===== src/rtl/alu_share_sequencer.sv =====
// alu_share_sequencer: round-robin arbiter that sequences one shared ALU through load, persist and capture
module alu_share_sequencer #(
  parameter int ALU_LAT = 2,
  parameter int OP_W = 6,
  parameter int DW = 8
) (
  input  logic            clk,
  input  logic            reset,
  input  logic            req0,
  input  logic [OP_W-1:0] op0,
  input  logic [DW-1:0]   a0,
  input  logic [DW-1:0]   b0,
  input  logic            req1,
  input  logic [OP_W-1:0] op1,
  input  logic [DW-1:0]   a1,
  input  logic [DW-1:0]   b1,
  output logic [1:0]      grant,
  output logic [1:0]      done,
  output logic [DW-1:0]   result,
  output logic [2:0]      alu_in_sel,
  output logic [DW-1:0]   alu_num1,
  output logic [DW-1:0]   alu_num2,
  output logic [OP_W-1:0] alu_out_sel,
  input  logic [DW-1:0]   alu_out,
  output logic [1:0]      state
);
  typedef enum logic [1:0] {IDLE = 2'b00, LOAD = 2'b01, EXEC = 2'b10, RESP = 2'b11} state_t;
  state_t st;
  logic last;
  logic owner;
  logic win;
  logic [3:0] cnt;
  assign win = (req0 && req1) ? !last : req1;
  assign state = st;
  // Arbitration and ALU sequencing; the ALU is reset alongside this block
  always_ff @(posedge clk or posedge reset) begin
    if (reset) begin
      st <= IDLE;
      alu_in_sel <= 3'b001;
      grant <= 2'b00;
      done <= 2'b00;
      result <= '0;
      alu_num1 <= '0;
      alu_num2 <= '0;
      alu_out_sel <= '0;
      last <= 1'b1;
      owner <= 1'b0;
      cnt <= '0;
    end else begin
      case (st)
        IDLE: begin
          if (req0 || req1) begin
            st <= LOAD;
            owner <= win;
            grant <= win ? 2'b10 : 2'b01;
            alu_in_sel <= 3'b010;
            alu_out_sel <= win ? op1 : op0;
            alu_num1 <= win ? a1 : a0;
            alu_num2 <= win ? b1 : b0;
          end else begin
            alu_in_sel <= 3'b000;
          end
        end
        LOAD: begin
          grant <= 2'b00;
          alu_in_sel <= 3'b100;
          cnt <= 4'(ALU_LAT - 1);
          st <= EXEC;
        end
        EXEC: begin
          if (cnt == 4'd0) begin
            result <= alu_out;
            done <= owner ? 2'b10 : 2'b01;
            alu_in_sel <= 3'b000;
            st <= RESP;
          end else begin
            cnt <= cnt - 4'd1;
          end
        end
        RESP: begin
          done <= 2'b00;
          last <= owner;
          st <= IDLE;
        end
      endcase
    end
  end
endmodule


===== config.mk =====
export PLATFORM = ihp-sg13g2
export DESIGN_NAME = alu_share_sequencer
export DESIGN_NICKNAME = d
export VERILOG_FILES = /design/src/rtl/alu_share_sequencer.sv
export SDC_FILE = /design/constraint.sdc
export NUM_CORES = 1
export LEC_CHECK = 0
export BUFFER_PORTS_ARGS = -buffer_cell sg13g2_buf_2
export CAP_MARGIN = 10
export CORE_AREA = 22 22 131 134
export DETAILED_ROUTE_END_ITERATION = 6
export DIE_AREA = 0 0 153 156
export GPL_ROUTABILITY_DRIVEN = 0
export PLACE_DENSITY = 0.58
export REMOVE_ABC_BUFFERS = 1
export SYNTH_ARGS = -nofsm -noshare
export SYNTH_HDL_FRONTEND = slang
export SYNTH_SLANG_ARGS = --single-unit

===== constraint.sdc =====
create_clock -name clk -period 4.1 [get_ports clk]
set_clock_uncertainty 0.2 [all_clocks]
set_input_delay 0.41 -clock clk [delete_from_list [all_inputs] [get_ports clk]]
set_output_delay 0.41 -clock clk [all_outputs]
set_load 0.02 [all_outputs]

==> impl_metrics.env, run 1 <==
export IMPL_irDropWorstVdd_mv=3.00
export IMPL_cts_tree="built"
export IMPL_nFillCells=758
export IMPL_reg2reg_from="state[0]$_DFFE_PP0P_"
export IMPL_dr_pass1_iters=4
export IMPL_cp_max_fo=8
export IMPL_yosysSeqAreaShare_pct=54.8
export IMPL_cts_resized=0
export IMPL_fin_nets=402
export IMPL_post_drt_via_cell_ratio=6.20
export IMPL_min_to="alu_in_sel[0]$_DFFE_PP1P_"
export IMPL_core_um2=11900
export IMPL_grt_usage_pct=5.82
export IMPL_crit_required_ns=4.01
export IMPL_crit_type="reg -> reg"
export IMPL_synthTopCellsByArea="dfrbpq_1 55%, nand4_1 9.7%, o21ai_1 7.2%"
export IMPL_wl_um=10200
export IMPL_initial_utilization_pct=33.8
export IMPL_die_y_um=156
export IMPL_ant_nets=0
export IMPL_reg2reg_setup_slack_ns=2.41
export IMPL_wl_metal4_um=178
export IMPL_rsz0062_at_grt="false"
export IMPL_drc=0
export IMPL_finalHoldViolCount=0
export IMPL_finalCritPeriodShare_pct=41.3
export IMPL_dieArea_um2=23900
export IMPL_synth_flop_cell="dfrbpq_1"
export IMPL_finalSetupViolCount=0
export IMPL_ys_warn_count=1
export IMPL_power_density_nw_per_um2=347
export IMPL_grt_max_degree=9
export IMPL_clkTransAtPathRegs_ns=0.04
export IMPL_p_leak_nw=449
export IMPL_worst_setup_path_start_kind="register"
export IMPL_grt_pass1_vias=2309
export IMPL_wl_metal2_um=4770
export IMPL_fin_tns_setup_ns=0
export IMPL_die_w_um=153
export IMPL_drt_iter0_markers=138
export IMPL_drv_fanout=0
export IMPL_worstHoldStart="alu_in_sel[0]$_DFFE_PP1P_"
export IMPL_grt_pass1_wl_um=15300
export IMPL_netlist_area_um2=4020
export IMPL_synth_most_common_cell="dfrbpq_1"
export IMPL_synth_top_area_cell="dfrbpq_1"
export IMPL_cts_sinks=45
export IMPL_nWellTaps=0
export IMPL_drive_above_1_share_pct=31.1
export IMPL_cap_violations=0
export IMPL_synth_cell_types=28
export IMPL_io_pins=95
export IMPL_gr_total_overflow=0
export IMPL_synthCells=229
export IMPL_clock_path_buffers=2
export IMPL_synthToLayoutAreaGrowth_pct=25.9
export IMPL_hpwl_um=8440
export IMPL_diodes=0
export IMPL_row_count=29
export IMPL_postLayoutCoreUtil_pct=42.6
export IMPL_final_min_clock_period_ns=1.69
export IMPL_slew_violations=0
export IMPL_metal3WireLength_um=5260
export IMPL_status="finished clean"
export IMPL_cts_max_level=3
export IMPL_root_buffer="buf_4"
export IMPL_holdBufCountCts=0
export IMPL_r2r_cells=8
export IMPL_antenna_found_initial=0
export IMPL_cp_data_arrival_time_ns=1.60
export IMPL_tightest_slew_ns=0.282
export IMPL_synth_seq_cells=45
export IMPL_postCtsSetupRepairBufs=0
export IMPL_synthTopCellsByCount="45 x dfrbpq_1, 36 x nand4_1, 32 x o21ai_1, 21 x nand3_1, 15 x inv_1"
export IMPL_numCtsBuffers=9
export IMPL_io_buffer_count=94
export IMPL_hold_class="reg -> reg"
export IMPL_avgSynthCellArea_um2=17.6
export IMPL_synth_top_area_share_pct=54.8
export IMPL_relSlewSlack_pct=88.8
export IMPL_clk_latency_ns=0.23
export IMPL_endpoint_kind="register"
export IMPL_wire_per_inst_um=29.4
export IMPL_vias=2151
export IMPL_fmax_ghz=0.591
export IMPL_r2r_end="alu_num1[1]$_DFFE_PP0P_"
export IMPL_whs_path_depth=2
==> registers in the layout, indices dropped and copies added, names as in the netlist <==
| signal | flops |
|---|---|
| alu_num2 | 8 |
| state | 2 |
| cnt | 4 |
| done | 2 |
| last | 1 |
| grant | 2 |
| alu_out_sel | 6 |
| result | 8 |
| owner | 1 |
| alu_num1 | 8 |
| alu_in_sel | 3 |
==> placed cells by master (no fill, tap or decap), types with 2 or more instances in the layout <==
cell      Yosys  final
nand2b_1      3      3
dfrbpq_1     45     45
mux2_1        8      8
buf_1        12     34
nor2b_1       3      3
and2_1        7      7
nand4_1      36     36
inv_1        15     18
a221oi_1      4      4
buf_2         7     94
o21ai_1      32     32
a21o_1        3      3
nor2_1        2      2
nand2_1       5      5
a22oi_1       7      7
nand3_1      21     21
or2_1         2      2
a21oi_1       4      4
buf_4         2      9
nor3_1        3      3
==> worst max path at each step <==
stage                         start                    endpoint  slack (ns)  depth (start not counted)
3_3_place_gp                   req1  alu_out_sel[2]$_DFFE_PP0P_        2.38                          6
3_5_place_dp                  reset     alu_num1[5]$_DFFE_PP0P_        2.41                          5
4_1_cts        state[0]$_DFFE_PP0P_     alu_num1[1]$_DFFE_PP0P_        2.41                          8
5_1_grt        state[0]$_DFFE_PP0P_     alu_num1[1]$_DFFE_PP0P_        2.27                          8
2_1_floorplan                 reset   alu_in_sel[0]$_DFFE_PP1P_        2.50                          1
6_report       state[0]$_DFFE_PP0P_     alu_num1[1]$_DFFE_PP0P_        2.41                          8
==> power breakdown <==
| part | switching [mW] | internal (mW) |
|---|---|---|
| Clock | 0.0944 | 0.0828 |
| Combinational | 0.381 | 0.258 |
| Sequential | 0.0753 | 0.864 |
==> cell families (layout without fill, tap and decap cells) <==
| family | count (synthesis) | after routing | share of synthesized area (%) |
|---|---|---|---|
| AND/OR/NAND/NOR | 88 | 88 | 21.7 |
| AO/OA/AOI/OAI | 50 | 50 | 12.4 |
| multiplexers | 8 | 8 | 3.61 |
| buffers and inverters | 37 | 155 | 7.09 |
| XOR/XNOR | 1 | 1 | 0.361 |
| flip-flops | 45 | 45 | 54.8 |
==> worst max-delay path, stage by stage (launching register included) <==
cell and delay [ns]:
dfrbpq_1 0.24, buf_1 0.15, nor2_2 0.09, buf_1 0.16
buf_1 0.18, buf_1 0.16, buf_1 0.18, nand4_1 0.15
nand3_1 0.06
==> through the flow <==
step | instance area (um2) | setup slack, ns | total power, mW | hold WS, ns | std cells
global placement | 4920 | 2.38 | 1.59 | 0.0786 | 335
floorplan | 3820 | 2.50 | 1.30 | 0.0652 | 207
finish | 5060 | 2.41 | 1.76 | 0.0949 | 347
CTS | 5060 | 2.41 | 1.78 | 0.0986 | 347
detailed placement | 4920 | 2.41 | 1.59 | 0.0857 | 335
global route | 5060 | 2.27 | 1.86 | 0.120 | 347
==> metal layers <==
layer	part of all wire, %	GRT usage [%]	up-vias
Metal3	52	10.4	36
Metal5	0	0	-
Metal4	1.7	0	0
Metal1	-	-	1113
Metal2	47	13.3	1002
==> layout make-up <==
class / instances / area, um2 / share of cell area, %
Sequential cell: 45 / 2200 / 43.5
Multi-Input combinational cell: 147 / 1530 / 30.2
Timing Repair Buffer: 128 / 1100 / 21.7
Clock buffer: 9 / 131 / 2.58
Inverter: 15 / 81.6 / 1.61
Clock inverter: 3 / 16.3 / 0.322
Power figures use the tool's default switching activity.
==> inputs of run 2 (changes only) <==
clock period = 1.6 ns   (was 4.1 ns; I/O delays follow)
==> run 2 against run 1 <==
  * Fmax is 12% higher
  * Via count is 8.2% higher
  * Die area stayed put
  * Critical path depth is 3 lower
  * Flip-flop and latch count stayed put
  * Hold slack worse by 0.047 ns
  * Clock power grew to 2.6 times the previous value
  * Power grew to 2.7 times the previous value
  * Wire length is 5.2% higher
  * Sequential share of layout area is 6.4 points lower
  * Worst setup slack worse by 2.3 ns
  * Clock-buffer cell count stayed put
  * Critical endpoint is now alu_num1[2]$_DFFE_PP0P_
  * Largest cell class unchanged
  * Largest power group unchanged
==> impl_metrics.env, run 2 (synthesis results as in run 1) <==
export IMPL_io_buffer_count=94
export IMPL_grt_pass1_vias=2565
export IMPL_nWellTaps=0
export IMPL_whs_ns=0.0475
export IMPL_fmax_ghz=0.663
export IMPL_cts_sinks=45
export IMPL_synthToLayoutAreaGrowth_pct=48.0
export IMPL_io_pins=95
export IMPL_finalHoldViolCount=0
export IMPL_power_density_nw_per_um2=811
export IMPL_endpoint_kind="register"
export IMPL_hold_class="in -> reg"
export IMPL_fin_nets=457
export IMPL_cts_tree="built"
export IMPL_crit_required_ns=1.52
export IMPL_nFillCells=705
export IMPL_die_y_um=156
export IMPL_worst_setup_path_start_kind="register"
export IMPL_drt_iter0_markers=143
export IMPL_drive_above_1_share_pct=29.4
export IMPL_dr_pass1_iters=4
export IMPL_post_drt_via_cell_ratio=5.79
export IMPL_gr_total_overflow=0
export IMPL_cts_max_level=3
export IMPL_irDropWorstVdd_mv=12.7
export IMPL_cap_violations=0
export IMPL_row_count=29
export IMPL_layout_commonest_cell="buf_2"
export IMPL_clkTransAtPathRegs_ns=0.05
export IMPL_cp_data_arrival_time_ns=1.42
export IMPL_ant_nets=0
export IMPL_metal3WireLength_um=5390
export IMPL_grt_max_degree=9
export IMPL_wl_metal2_um=5220
export IMPL_totalPowerFinal_mw=4.83
export IMPL_crit_type="reg -> reg"
export IMPL_p_leak_nw=412
export IMPL_fin_tns_setup_ns=0
export IMPL_postLayoutCoreUtil_pct=50.0
export IMPL_drc=0
export IMPL_clk_latency_ns=0.23
export IMPL_wire_per_inst_um=26.7
export IMPL_relSlewSlack_pct=87.7
export IMPL_die_w_um=153
export IMPL_wl_metal4_um=127
export IMPL_rsz0062_at_grt="false"
export IMPL_finalSetupViolCount=0
export IMPL_grt_usage_pct=6.14
export IMPL_dpl_worst_slack_ns=0.277
export IMPL_cp_max_fo=8
export IMPL_final_min_clock_period_ns=1.51
export IMPL_setup_slack_ns=0.0909
export IMPL_whs_path_depth=4
export IMPL_most_common_layout_cells="101 x buf_2, 51 x dlygate4sd3_1, 44 x dfrbpq_1"
export IMPL_core_um2=11900
export IMPL_status="finished clean"
export IMPL_initial_utilization_pct=33.8
export IMPL_hpwl_um=8220
export IMPL_antenna_found_initial=0
export IMPL_grt_pass1_wl_um=16200
export IMPL_tightest_slew_ns=0.308
export IMPL_root_buffer="buf_4"
export IMPL_numCtsBuffers=9
export IMPL_drv_fanout=0
export IMPL_r2r_cells=5
export IMPL_clock_path_buffers=2
export IMPL_finalCritPeriodShare_pct=94.3
export IMPL_top_regs="alu_num1 (8), alu_num2 (8), result (8)"
export IMPL_diodes=0
export IMPL_slew_violations=0
export IMPL_vias=2327
export IMPL_dieArea_um2=23900
export IMPL_wl_um=10700
run 2: cell count changes in the layout (fill, tap and decap cells not counted):
cell,change
buf_2,+7
buf_1,-4
buf_4,+1
dlygate4sd3_1,+51
dfrbpq_1,-1
dfrbpq_2,+1
or2_2,+1
or2_1,-1
run 2: cell type report:
cell class                 instances  area (um2)  share of cell area [%]
clock buffer                       9         131                    2.20
clock inverter                     3        16.3                   0.274
inverter                          15        81.6                    1.37
multi-input combinational        147        1530                    25.8
sequential                        45        2210                    37.1
timing repair buffer             183        1980                    33.3
run 2: metrics by stage:
stage,cell area (um2),instances
global placement,4960,339
finish,5950,402
detailed placement,4960,339
floorplan,3820,207
CTS,5940,402
global route,5950,402
run 2: routing by layer:
metal	vias to the layer above	track usage [%]	share of wire [%]
Metal4	0	0	1.2
Metal2	1069	13.8	49
Metal3	36	11.0	50
Metal1	1222	-	-
Metal5	-	0	0
run 2: worst paths after layout:
| path | startpoint | end | slack [ns] |
|---|---|---|---|
| max | last$_DFFE_PP1P_ | alu_num1[2]$_DFFE_PP0P_ | 0.09 |
| min | op1[5] | alu_out_sel[5]$_DFFE_PP0P_ | 0.05 |
| max reg2reg | last$_DFFE_PP1P_ | alu_num1[2]$_DFFE_PP0P_ | 0.09 |
| min reg2reg | cnt[3]$_DFFE_PP0P_ | cnt[3]$_DFFE_PP0P_ | 0.10 |
| max in group asynchronous | reset | result[7]$_DFFE_PP0P_ | 0.74 |
| min in group asynchronous | reset | result[2]$_DFFE_PP0P_ | 0.08 |
run 2: timing repair:
action,in CTS,in global routing
resized for setup,0,4
setup endpoints to repair,0,12
hold buffers,51,0
hold endpoints to repair,32,0
setup buffers,0,0
run 2: where the power goes:
| group | switching (mW) | internal, mW | total (mW) |
|---|---|---|---|
| registers | 0.194 | 2.22 | 2.41 |
| clock network | 0.246 | 0.212 | 0.459 |
| logic | 1.01 | 0.946 | 1.96 |
run 2: worst max-delay path, cell delays in order, from the launching register on:
cell and delay (ns):
dfrbpq_1 0.23, nand2b_1 0.16, buf_1 0.18, nand4_1 0.18
nand3_1 0.07, dlygate4sd3_1 0.37
